File: src/rtl/uart_parity_engine.sv
// uart_parity_engine: registered UART parity generator with parallel (one-shot)
// and serial (bit-by-bit) modes, none/odd/even/mark/space types and a
// parity_valid pulse.
// Optional: define UART_PARITY_CHECK_EN to add parity_in/parity_err for
// reuse as an RX parity checker.
module uart_parity_engine #(
  parameter int unsigned DATA_WIDTH = 8,
  parameter int unsigned CNT_W      = 4
) (
  input  logic                  clk,
  input  logic                  rst,
  input  logic [2:0]            parity_type,
  input  logic [CNT_W-1:0]      data_len,
  input  logic                  serial_mode,
  input  logic                  start,
  input  logic [DATA_WIDTH-1:0] data_in,
  input  logic                  bit_valid,
  input  logic                  bit_in,
`ifdef UART_PARITY_CHECK_EN
  input  logic                  parity_in,
  output logic                  parity_err,
`endif
  output logic                  parity_en,
  output logic                  parity_out,
  output logic                  parity_valid,
  output logic                  busy
);

  typedef enum logic [0:0] {StIdle, StSerAcc} state_e;

  state_e           state_q, state_d;
  logic [2:0]       type_q, type_d;
  logic [CNT_W-1:0] len_q, len_d;
  logic [CNT_W-1:0] cnt_q, cnt_d;
  logic             acc_q, acc_d;
  logic             out_q, out_d;
  logic             valid_q, valid_d;
  logic             en_q, en_d;
`ifdef UART_PARITY_CHECK_EN
  logic             err_q, err_d;
`endif

  logic [CNT_W-1:0]      len_clamped;
  logic [DATA_WIDTH-1:0] mask;
  logic                  par_raw;
  logic                  done;
  logic                  raw;
  logic [2:0]            done_type;
  logic                  final_bit;
  logic                  final_en;

  // Out-of-range lengths fall back to the full word width
  always_comb begin
    if (data_len < CNT_W'(5) || data_len > CNT_W'(DATA_WIDTH)) begin
      len_clamped = CNT_W'(DATA_WIDTH);
    end else begin
      len_clamped = data_len;
    end
    mask = '0;
    for (int i = 0; i < DATA_WIDTH; i++) begin
      mask[i] = (CNT_W'(i) < len_clamped);
    end
    par_raw = ^(data_in & mask);
  end

  // Next-state: config latch, serial accumulation, completion
  always_comb begin
    state_d   = state_q;
    type_d    = type_q;
    len_d     = len_q;
    cnt_d     = cnt_q;
    acc_d     = acc_q;
    done      = 1'b0;
    raw       = 1'b0;
    done_type = type_q;
    unique case (state_q)
      StIdle: begin
        if (start) begin
          type_d = parity_type;
          len_d  = len_clamped;
          if (serial_mode) begin
            acc_d   = 1'b0;
            cnt_d   = '0;
            state_d = StSerAcc;
          end else begin
            done      = 1'b1;
            raw       = par_raw;
            done_type = parity_type;
          end
        end
      end
      StSerAcc: begin
        if (bit_valid) begin
          acc_d = acc_q ^ bit_in;
          cnt_d = cnt_q + CNT_W'(1);
          if (cnt_q + CNT_W'(1) == len_q) begin
            done    = 1'b1;
            raw     = acc_q ^ bit_in;
            cnt_d   = '0;
            state_d = StIdle;
          end
        end
      end
      default: state_d = StIdle;
    endcase
  end

  // Map raw parity to the final bit for the type in effect
  always_comb begin
    final_bit = 1'b0;
    final_en  = 1'b0;
    case (done_type)
      3'b001, 3'b011: begin final_bit = ~raw; final_en = 1'b1; end
      3'b010:         begin final_bit = raw;  final_en = 1'b1; end
      3'b100:         begin final_bit = 1'b1; final_en = 1'b1; end
      3'b101:         begin final_bit = 1'b0; final_en = 1'b1; end
      default:        begin final_bit = 1'b0; final_en = 1'b0; end
    endcase
  end

  // Result registers only move on completion; valid is a single-cycle pulse
  always_comb begin
    out_d   = out_q;
    en_d    = en_q;
    valid_d = done;
`ifdef UART_PARITY_CHECK_EN
    err_d   = err_q;
`endif
    if (done) begin
      out_d = final_bit;
      en_d  = final_en;
`ifdef UART_PARITY_CHECK_EN
      err_d = final_en & (parity_in != final_bit);
`endif
    end
  end

  // State and result registers, synchronous reset
  always_ff @(posedge clk) begin
    if (rst) begin
      state_q <= StIdle;
      type_q  <= '0;
      len_q   <= '0;
      cnt_q   <= '0;
      acc_q   <= 1'b0;
      out_q   <= 1'b0;
      valid_q <= 1'b0;
      en_q    <= 1'b0;
`ifdef UART_PARITY_CHECK_EN
      err_q   <= 1'b0;
`endif
    end else begin
      state_q <= state_d;
      type_q  <= type_d;
      len_q   <= len_d;
      cnt_q   <= cnt_d;
      acc_q   <= acc_d;
      out_q   <= out_d;
      valid_q <= valid_d;
      en_q    <= en_d;
`ifdef UART_PARITY_CHECK_EN
      err_q   <= err_d;
`endif
    end
  end

  assign parity_out   = out_q;
  assign parity_valid = valid_q;
  assign parity_en    = en_q;
  assign busy         = (state_q == StSerAcc);
`ifdef UART_PARITY_CHECK_EN
  assign parity_err   = err_q;
`endif

endmodule

File: config.mk
export PLATFORM = ihp-sg13g2
export DESIGN_NAME = uart_parity_engine
export DESIGN_NICKNAME = d
export VERILOG_FILES = /design/src/rtl/uart_parity_engine.sv
export SDC_FILE = /design/constraint.sdc
export NUM_CORES = 1
export LEC_CHECK = 0
export ABC_AREA = 1
export BUFFER_PORTS_ARGS = -buffer_cell sg13g2_buf_4
export CAP_MARGIN = 30
export CELL_PAD_IN_SITES_DETAIL_PLACEMENT = 1
export CELL_PAD_IN_SITES_GLOBAL_PLACEMENT = 1
export CORE_MARGIN = 20
export CORE_UTILIZATION = 41
export DETAILED_ROUTE_END_ITERATION = 16
export GPL_TIMING_DRIVEN = 1
export PLACE_DENSITY = 0.77
export SYNTH_ARGS = -nofsm -noshare
export SYNTH_HDL_FRONTEND = slang
export SYNTH_SLANG_ARGS = --single-unit
File: constraint.sdc
create_clock -name clk -period 1.5 [get_ports clk]
set_input_delay 0.3 -clock clk [delete_from_list [all_inputs] [get_ports clk]]
set_output_delay 0.3 -clock clk [all_outputs]
set_load 0.005 [all_outputs]
==> results of run 1 <==
## logic make-up after synthesis
kind of cell    count (synthesis)  synth area share (%)
xor+xnor                       10                 7.775
compound gates                 31                 15.65
simple gates                   60                 27.79
flops                          16                 41.98
other cells                     1                0.3887
buf+inv                        21                 6.414
## Yosys cell counts, drive strengths merged
master,number
a21oi,19
and3,1
buf,1
dfrbpq,16
inv,20
nand2,22
nand2b,5
nand3,9
nor2,18
nor2b,3
nor3,2
o21ai,12
tiehi,1
xnor2,7
xor2,3
## flip-flops by register name, indices dropped and copies added (netlist names)
| register | flops |
|---|---|
| cnt_q | 4 |
| type_q | 3 |
| parity_en | 1 |
| len_q | 4 |
| parity_out | 1 |
| parity_valid | 1 |
| busy | 1 |
| acc_q | 1 |
## how the worst max path moves through the flow
stage / from / end / slack [ns]
after global routing: busy / parity_out / 0.07
after floorplan: data_len[2] / parity_out / 0.33
after CTS: cnt_q[0] / parity_out / 0.19
final: cnt_q[0] / parity_out / 0.22
after global placement: start / parity_out / 0.18
after detailed placement: data_len[2] / parity_out / 0.13
## layer usage
metal	GRT usage, %	up-vias	part of all wire, %
Metal1	-	531	-
Metal2	11.27	422	48
Metal3	8.813	6	51
Metal4	0	0	0.71
Metal5	0	-	0
## final cells by class
| type | instances | area, um^2 |
|---|---|---|
| inverters | 20 | 112.5 |
| fillers | 322 | 1941 |
| repair buffers | 26 | 362.9 |
| clock buffers | 5 | 45.36 |
| multi-input cells | 101 | 956.2 |
| tie cells | 16 | 116.1 |
| flip-flops and latches | 16 | 783.8 |
## report_power, final
| group | total, mW | switching (mW) | internal, mW |
|---|---|---|---|
| registers | 0.618 | 0.0123 | 0.606 |
| logic | 0.158 | 0.0809 | 0.0769 |
| clock network | 0.162 | 0.0958 | 0.0659 |
| total | 0.938 | 0.189 | 0.749 |
## worst max-delay path: stages (launching register included)
cell and delay, ns:
dfrbpq_1 0.27, nand2_2 0.09, nor2_2 0.06, xor2_1 0.14, xnor2_1 0.12, nand2_2 0.09, nor3_2 0.08, nor2_1 0.06
nand2_2 0.05, nand2_2 0.04, nand2_1 0.03, nor2b_2 0.11, nor2b_2 0.03
## metrics by stage
stage / hold slack (ns) / cell area (um^2) / power [mW] / util (%)
after floorplan: 0.2834 / 1976 / 0.7206 / -
after global placement: 0.2923 / 2332 / 0.7794 / 53.99
after detailed placement: 0.3089 / 2332 / 0.7849 / 53.99
after CTS: 0.2797 / 2377 / 0.9459 / 55.04
after global routing: 0.2696 / 2377 / 0.9839 / 55.04
final: 0.2858 / 2377 / 0.9381 / 55.04
==> results.json, run 1 <==
{
  "postCtsHoldBufs": 0,
  "drc": 0,
  "netlist_top_cells_area": "dfrbpq_1 42%, a21oi_1 8.3%, nand2_1 6.6%, nor2_1 5.8%, o21ai_1 5.8%",
  "tns_ns": 0,
  "grt_overflow": 0,
  "synth_cells": 139,
  "h-tree-depth": 2,
  "critPathCaptureType": "register",
  "cts_setup_buffers": 0,
  "dr_wl_metal4_um": 26,
  "arrival_ns": 1.36,
  "required_ns": 1.58,
  "period_minus_slack_ns": 1.285,
  "r2r_slack_ns": 0.22,
  "syn2layout_area_growth_pct": 27.31,
  "port-buffer-count": 24,
  "antenna_found_initial": 0,
  "cts_buffers": 5,
  "vdd_drop_max_v": 0.003275,
  "hold_end": "type_q[1]",
  "grt.total_usage_pct": 4.955,
  "whs_path_depth": 3,
  "dp_hpwl_um": 3048,
  "setup_violations": 0,
  "yosysTopAreaCellShare_pct": 41.98,
  "placed_cells": 179,
  "viasPerCell": 5.212,
  "grt_pass1_vias": 1083,
  "syn_avg_cell_area_um2": 13.43,
  "setup_slack_ns": 0.2151,
  "synthesis.area_um2": 1867,
  "synth-seq-cells": 16,
  "cts_buffer_depth": 2,
  "die_w_um": 107.5,
  "r2r_end": "parity_out",
  "synth_warnings": 1,
  "fp.coreArea_um2": 4318,
  "clk_latency_ns": 0.19,
  "finalHoldViolations": 0,
  "synth_largest_area_cell": "dfrbpq_1",
  "die_y_um": 107.5,
  "fin_worst_skew_ns": 0.005280,
  "ios": 25,
  "drv_cap": 0,
  "cts-root-buf": "buf_2",
  "fin_crit_sh_pct": 85.66,
  "taps": 0,
  "r2r_start": "cnt_q[0]",
  "outcome": "finished, final reports clean",
  "layout.nets": 207,
  "initial_core_util_pct": 43.24,
  "cts_tree": "done",
  "grt_pass1_wl_um": 6048,
  "leakagePower_nw": 112.3,
  "clkTransAtPathRegs_ns": 0.05,
  "worstSetupStartpointType": "register",
  "layoutNonFillerInstCount": 184,
  "worst_slew_pin_slew_ns": 0.1909,
  "final_cell_mix": "24 x buf_4, 18 x inv_1, 17 x nand2_1, 17 x a21oi_1",
  "drt.antenna.violating_nets": 0,
  "hp-class": "in -> reg",
  "cp_max_fo": 6,
  "n_antenna_cell": 0,
  "metal2_length_um": 1771,
  "wl_per_cell_um": 19.96,
  "drv_fanout": 0,
  "fp.dieArea_um2": 11550,
  "reg2reg_depth": 12,
  "setup.worst_path.class": "reg -> reg",
  "gp_congestion": 0.5430,
  "p_per_area_nw_per_um2": 394.7,
  "rows": 17,
  "drtIter0Drc": 16,
  "wl_metal3_um": 1874,
  "yosysSeqAreaShare_pct": 41.98,
  "ys_types": 21,
  "holdCritStartpoint": "parity_type[1]",
  "relSlewSlack_pct": 92.39,
  "vias": 959,
  "drive_gt1_share_pct": 23.91,
  "postCtsResizedCells": 0,
  "fmax_ghz": 0.7783,
  "routed_wl_um": 3672,
  "pre_cts_ws_ns": 0.1280,
  "grt_max_degree": 9,
  "layout_commonest_cell": "buf_4",
  "cts_sinks": 16,
  "dr.pass1.iters": 4,
  "maxSlewViolCount": 0,
  "rsz0062_at_grt": "false"
}
No activity file was read; power rests on OpenSTA's default activity.
==> run 2: changes to the inputs <==
--- a/config.mk
+++ b/config.mk
@@ -6,13 +6,14 @@
 export NUM_CORES = 1
 export LEC_CHECK = 0
 export ABC_AREA = 1
-export BUFFER_PORTS_ARGS = -buffer_cell sg13g2_buf_4
+export BUFFER_PORTS_ARGS = -buffer_cell sg13g2_buf_2
 export CAP_MARGIN = 30
 export CELL_PAD_IN_SITES_DETAIL_PLACEMENT = 1
 export CELL_PAD_IN_SITES_GLOBAL_PLACEMENT = 1
 export CORE_MARGIN = 20
 export CORE_UTILIZATION = 41
 export DETAILED_ROUTE_END_ITERATION = 16
+export GPL_ROUTABILITY_DRIVEN = 0
 export GPL_TIMING_DRIVEN = 1
 export PLACE_DENSITY = 0.77
 export SYNTH_ARGS = -nofsm -noshare
==> run 2 against run 1 <==
Against the previous run:
- combinational power shrank 10%
- core utilization shrank 3.0 points
- register-to-register slack is essentially flat
- routed wire length shrank 2.7%
- critical path type unchanged
- largest cell class unchanged
- largest power group unchanged
==> results.json, run 2 (same netlist as run 1, synthesis figures left out) <==
{
  "dp_hpwl_um": 2962,
  "worst_slew_pin_slew_ns": 0.1912,
  "r2r_start": "cnt_q[0]",
  "p_int_uw": 734.9,
  "leakagePower_nw": 116.4,
  "cts_tree": "done",
  "holdCritStartpoint": "parity_type[0]",
  "cp_max_fo": 6,
  "wl_per_cell_um": 19.41,
  "reg_top3": "cnt_q: 4 flops, len_q: 4 flops, type_q: 3 flops",
  "drv_cap": 0,
  "rows": 17,
  "drt.antenna.violating_nets": 0,
  "p_per_area_nw_per_um2": 408.1,
  "port-buffer-count": 24,
  "ios": 25,
  "reg2reg_depth": 12,
  "layout_commonest_cell": "buf_2",
  "dr.pass1.iters": 4,
  "final_area_um2": 2246,
  "hp-class": "in -> reg",
  "clockPowerShare_pct": 17.0,
  "switchingPower_uw": 181.6,
  "die_y_um": 107.5,
  "r2r_slack_ns": 0.20,
  "seqPwrFrac_pct": 67.5,
  "slowest_delay_ns": 0.27,
  "tns_ns": 0,
  "die_w_um": 107.5,
  "layout.nets": 207,
  "worstSetupStartpointType": "register",
  "cts_setup_buffers": 0,
  "r2r_end": "parity_out",
  "clk_latency_ns": 0.18,
  "taps": 0,
  "rsz0062_at_grt": "false",
  "outcome": "finished, final reports clean",
  "drv_fanout": 0,
  "postCtsHoldBufs": 0,
  "period_minus_slack_ns": 1.296,
  "whs_path_depth": 3,
  "drtIter0Drc": 15,
  "place_area_um2": 2201,
  "setup_violations": 0,
  "setup.worst_path.class": "reg -> reg",
  "critPathTopFamily": "simple AND/OR/NAND/NOR gates",
  "fin_worst_skew_ns": 0.001280,
  "n_antenna_cell": 0,
  "drive_gt1_share_pct": 23.91,
  "antenna_found_initial": 0,
  "cts_buffer_depth": 2,
  "crit_chain": "nand2_2 -> xnor2_1 -> xnor2_1 -> nor2_1 -> nand2_2 -> nor3_2 -> nor2_1 -> nand2_2 -> nand2_2 -> nand2_1 -> nor2b_2 -> nor2b_2",
  "vias": 939,
  "syn2layout_area_growth_pct": 20.31,
  "drc": 0,
  "switching_share_pct": 19.82,
  "grt_pass1_wl_um": 5695,
  "fmax_ghz": 0.7716,
  "slowest_stage": "dfrbpq_1",
  "vdd_drop_max_v": 0.002758,
  "initial_core_util_pct": 43.24,
  "fillers": 334,
  "finalHoldViolations": 0,
  "path_common_cell": "nand2_2",
  "arrival_ns": 1.37,
  "relSlewSlack_pct": 92.37,
  "clkTransAtPathRegs_ns": 0.05,
  "fp.coreArea_um2": 4318,
  "p_comb_share_pct": 15.5,
  "cts_sinks": 16,
  "postCtsResizedCells": 0,
  "hold_end": "type_q[0]",
  "routed_wl_um": 3572,
  "fp.dieArea_um2": 11550,
  "cts-root-buf": "buf_2",
  "h-tree-depth": 2,
  "grt_max_degree": 9,
  "final_cell_mix": "29 x buf_2, 18 x inv_1, 17 x nand2_1, 17 x a21oi_1",
  "maxSlewViolCount": 0,
  "required_ns": 1.57,
  "grt.total_usage_pct": 4.684,
  "cts_buffers": 5,
  "fin_crit_sh_pct": 86.40,
  "path_buf_inv": 0,
  "viasPerCell": 5.103,
  "grt_pass1_vias": 1013,
  "grt_overflow": 0,
  "critPathCaptureType": "register"
}
-- run 2: cell types whose count changed in the layout (fill, tap and decap cells not counted) --
cell   before  now
buf_4      24    0
buf_2       5   29
-- run 2: area by class of cell --
cell class / instances / area, um^2 / area share [%]
repair buffers: 26 / 232.2 / 10.34
multi-input cells: 101 / 956.2 / 42.57
clock buffers: 5 / 45.36 / 2.019
tie cells: 16 / 116.1 / 5.170
flip-flops and latches: 16 / 783.8 / 34.89
inverters: 20 / 112.5 / 5.008
-- run 2: through the flow --
| step | power [mW] | cells | util, % | worst slack (ns) | hold WS, ns |
|---|---|---|---|---|---|
| after detailed placement | 0.7695 | 179 | 50.97 | 0.1267 | 0.3084 |
| after global routing | 0.9637 | 184 | 52.02 | 0.03130 | 0.3015 |
| after global placement | 0.7638 | 179 | 50.97 | 0.1604 | 0.2962 |
| after floorplan | 0.7206 | 154 | - | 0.3271 | 0.2834 |
| after CTS | 0.9273 | 184 | 52.02 | 0.1822 | 0.3039 |
| final | 0.9167 | 184 | 52.02 | 0.2040 | 0.3047 |
-- run 2: how the worst max path moves through the flow --
stage            endpoint  cells past startpoint  slack, ns        start
5_1_grt        parity_out                     12       0.03     cnt_q[0]
4_1_cts        parity_out                     12       0.18     cnt_q[0]
2_1_floorplan  parity_out                     14       0.33  data_len[2]
3_3_place_gp   parity_out                     15       0.16  data_len[2]
3_5_place_dp   parity_out                     15       0.13  data_len[2]
6_report       parity_out                     12       0.20     cnt_q[0]
-- run 2: routing by layer --
metal / wire [um] / GRT usage, % / part of all wire [%]
Metal2: 1783 / 10.97 / 50
Metal3: 1744 / 8.098 / 49
Metal4: 44 / 0 / 1.2
Metal5: 0 / 0 / 0
-- run 2: power groups by stage --
stage	Clock [mW]	Sequential (mW)	Combinational, mW
3_5_place_dp	0	0.626	0.143
6_report	0.156	0.619	0.142
5_1_grt	0.182	0.619	0.163
2_1_floorplan	0	0.624	0.0968
3_3_place_gp	0	0.626	0.138
4_1_cts	0.165	0.618	0.144
-- run 2: worst min-delay path: cells and delay by family --
family	cells	cell delay [ns]
buffers and inverters	2	0.10
AOI/OAI and AO/OA	1	0.06
==> run 3: changes to the inputs <==
--- a/config.mk
+++ b/config.mk
@@ -16,6 +16,7 @@
 export GPL_ROUTABILITY_DRIVEN = 0
 export GPL_TIMING_DRIVEN = 1
 export PLACE_DENSITY = 0.77
+export SLEW_MARGIN = 40
 export SYNTH_ARGS = -nofsm -noshare
 export SYNTH_HDL_FRONTEND = slang
 export SYNTH_SLANG_ARGS = --single-unit
==> constraint.sdc (replaced) <==
create_clock -name clk -period 1.2 [get_ports clk]
set_input_delay 0.24 -clock clk [delete_from_list [all_inputs] [get_ports clk]]
set_output_delay 0.24 -clock clk [all_outputs]
set_load 0.005 [all_outputs]
==> run 3 against run 2 <==
Against the previous run:
- the flow now finishes with violations (negative setup slack)
- via count up 6.0%
- clock skew rose by 0.0027 ns
- critical path depth unchanged
- sequential power is 25% higher
- power is 27% higher
- die area did not move
- routed wire length up 10%
- cell area grew 5.7%
- critical path type unchanged
- critical endpoint unchanged
- largest cell class unchanged
- largest power group unchanged
- highest routed layer unchanged
==> results.json, run 3 (same netlist as run 1, synthesis figures left out) <==
{
  "viasPerCell": 4.975,
  "n_antenna_cell": 0,
  "p_per_area_nw_per_um2": 491.5,
  "drt.antenna.violating_nets": 0,
  "tns_ns": -0.03619,
  "taps": 0,
  "h-tree-depth": 2,
  "layout_commonest_cell": "buf_2",
  "crit_chain": "nand2_2 -> nor2_2 -> xor2_1 -> xnor2_1 -> nand2_2 -> nor3_2 -> nor2_1 -> nand2_2 -> nand3_1 -> nand2_1 -> nor2b_2 -> nor2b_2",
  "r2r_slack_ns": -0.02,
  "fp.coreArea_um2": 4318,
  "reg_top3": "cnt_q: 4 flops, len_q: 4 flops, type_q: 3 flops",
  "ios": 25,
  "cts_sinks": 16,
  "fmax_ghz": 0.8204,
  "fin_worst_skew_ns": 0.003955,
  "grt_overflow": 0,
  "finalHoldViolations": 0,
  "grt_pass1_wl_um": 6436,
  "clkTransAtPathRegs_ns": 0.05,
  "grt.total_usage_pct": 5.244,
  "required_ns": 1.27,
  "antenna_found_initial": 0,
  "fp.dieArea_um2": 11550,
  "layoutNonFillerInstCount": 200,
  "fin_crit_sh_pct": 101.6,
  "maxSlewViolCount": 0,
  "grt_pass1_vias": 1110,
  "routed_wl_um": 3944,
  "syn2layout_area_growth_pct": 27.21,
  "layout.nets": 223,
  "clk_latency_ns": 0.18,
  "worst_slew_pin_slew_ns": 0.2054,
  "cp_max_fo": 5,
  "dr.pass1.iters": 4,
  "arrival_ns": 1.29,
  "die_y_um": 107.5,
  "wl_per_cell_um": 19.72,
  "slowest_delay_ns": 0.22,
  "cts-root-buf": "buf_2",
  "cts_tree": "done",
  "drv_cap": 0,
  "path_common_cell": "nand2_2",
  "cts_buffer_depth": 2,
  "leakagePower_nw": 108.5,
  "grt_max_degree": 9,
  "vdd_drop_max_v": 0.002095,
  "drc": 0,
  "hp-class": "in -> reg",
  "final_cell_mix": "30 x buf_2, 18 x inv_1, 17 x nand2_1, 17 x a21oi_1",
  "setup.worst_path.class": "reg -> reg",
  "rows": 17,
  "violations": "negative setup slack",
  "slowest_stage": "dfrbpq_2",
  "drtIter0Drc": 43,
  "port-buffer-count": 24,
  "relSlewSlack_pct": 91.81,
  "drv_fanout": 0,
  "outcome": "finished with violations",
  "postCtsHoldBufs": 0,
  "setup_slack_ns": -0.01888,
  "initial_core_util_pct": 43.24,
  "placed_cells": 192,
  "period_minus_slack_ns": 1.219,
  "pre_cts_ws_ns": -0.06946,
  "rsz0062_at_grt": "true",
  "path_buf_inv": 0,
  "die_w_um": 107.5,
  "dp_hpwl_um": 3149,
  "vias": 995,
  "worstSetupStartpointType": "register",
  "cts_buffers": 5,
  "critPathTopFamily": "simple AND/OR/NAND/NOR gates",
  "critPathCaptureType": "register",
  "drive_gt1_share_pct": 24.50,
  "setup_violations": 2
}
-- run 3: path summary, 6_finish.rpt --
kind | startpoint | end | cells after the start
worst max-delay path | cnt_q[0] | parity_out | 12
worst max register to register | cnt_q[0] | parity_out | 12
worst min-delay path | parity_type[1] | type_q[1] | 3
worst min register to register | len_q[3] | len_q[3] | 2
-- run 3: final cells by class --
class,instances,area [um^2]
Fill cell,336,1943
Multi-Input combinational cell,101,956.2
Sequential cell,16,787.5
Timing Repair Buffer,42,357.4
Tie cell,16,116.1
Inverter,20,112.5
Clock buffer,5,45.36
-- run 3: repair_timing --
| action | in CTS | in global routing |
|---|---|---|
| endpoints found under the setup margin | 6 | 7 |
| setup buffers | 0 | 3 |
| gates resized for setup | 3 | 1 |
| pin swaps | 0 | 2 |
-- run 3: where the power goes --
group          switching, mW  internal [mW]  total, mW
registers             0.0132          0.758      0.771
clock network          0.118         0.0824      0.201
logic                  0.108         0.0871      0.195
-- run 3: through the flow --
step | hold WS [ns] | power (mW) | util [%] | area, um^2
3_5_place_dp | 0.3167 | 0.9735 | 53.32 | 2302
5_1_grt | 0.2364 | 1.229 | 55.00 | 2375
6_report | 0.2427 | 1.167 | 55.00 | 2375
2_1_floorplan | 0.2834 | 0.9008 | - | 1976
4_1_cts | 0.2415 | 1.176 | 54.45 | 2351
3_3_place_gp | 0.2937 | 0.9646 | 53.32 | 2302
-- run 3: worst reg2reg max path: stages (launching register included) --
cell and delay (ns):
dfrbpq_2 0.22, nand2_2 0.07, nor2_2 0.06, xor2_1 0.15, xnor2_1 0.13, nand2_2 0.09
nor3_2 0.08, nor2_1 0.05, nand2_2 0.04, nand3_1 0.08, nand2_1 0.06, nor2b_2 0.03
nor2b_2 0.04
-- run 3: routing by layer --
metal / up-vias / track usage [%] / share of wire [%] / wire length (um)
Metal5: - / 0 / 0 / 0
Metal1: 561 / - / - / -
Metal3: 10 / 8.683 / 46 / 1807
Metal4: 0 / 0 / 1.8 / 72
Metal2: 424 / 12.79 / 52 / 2064
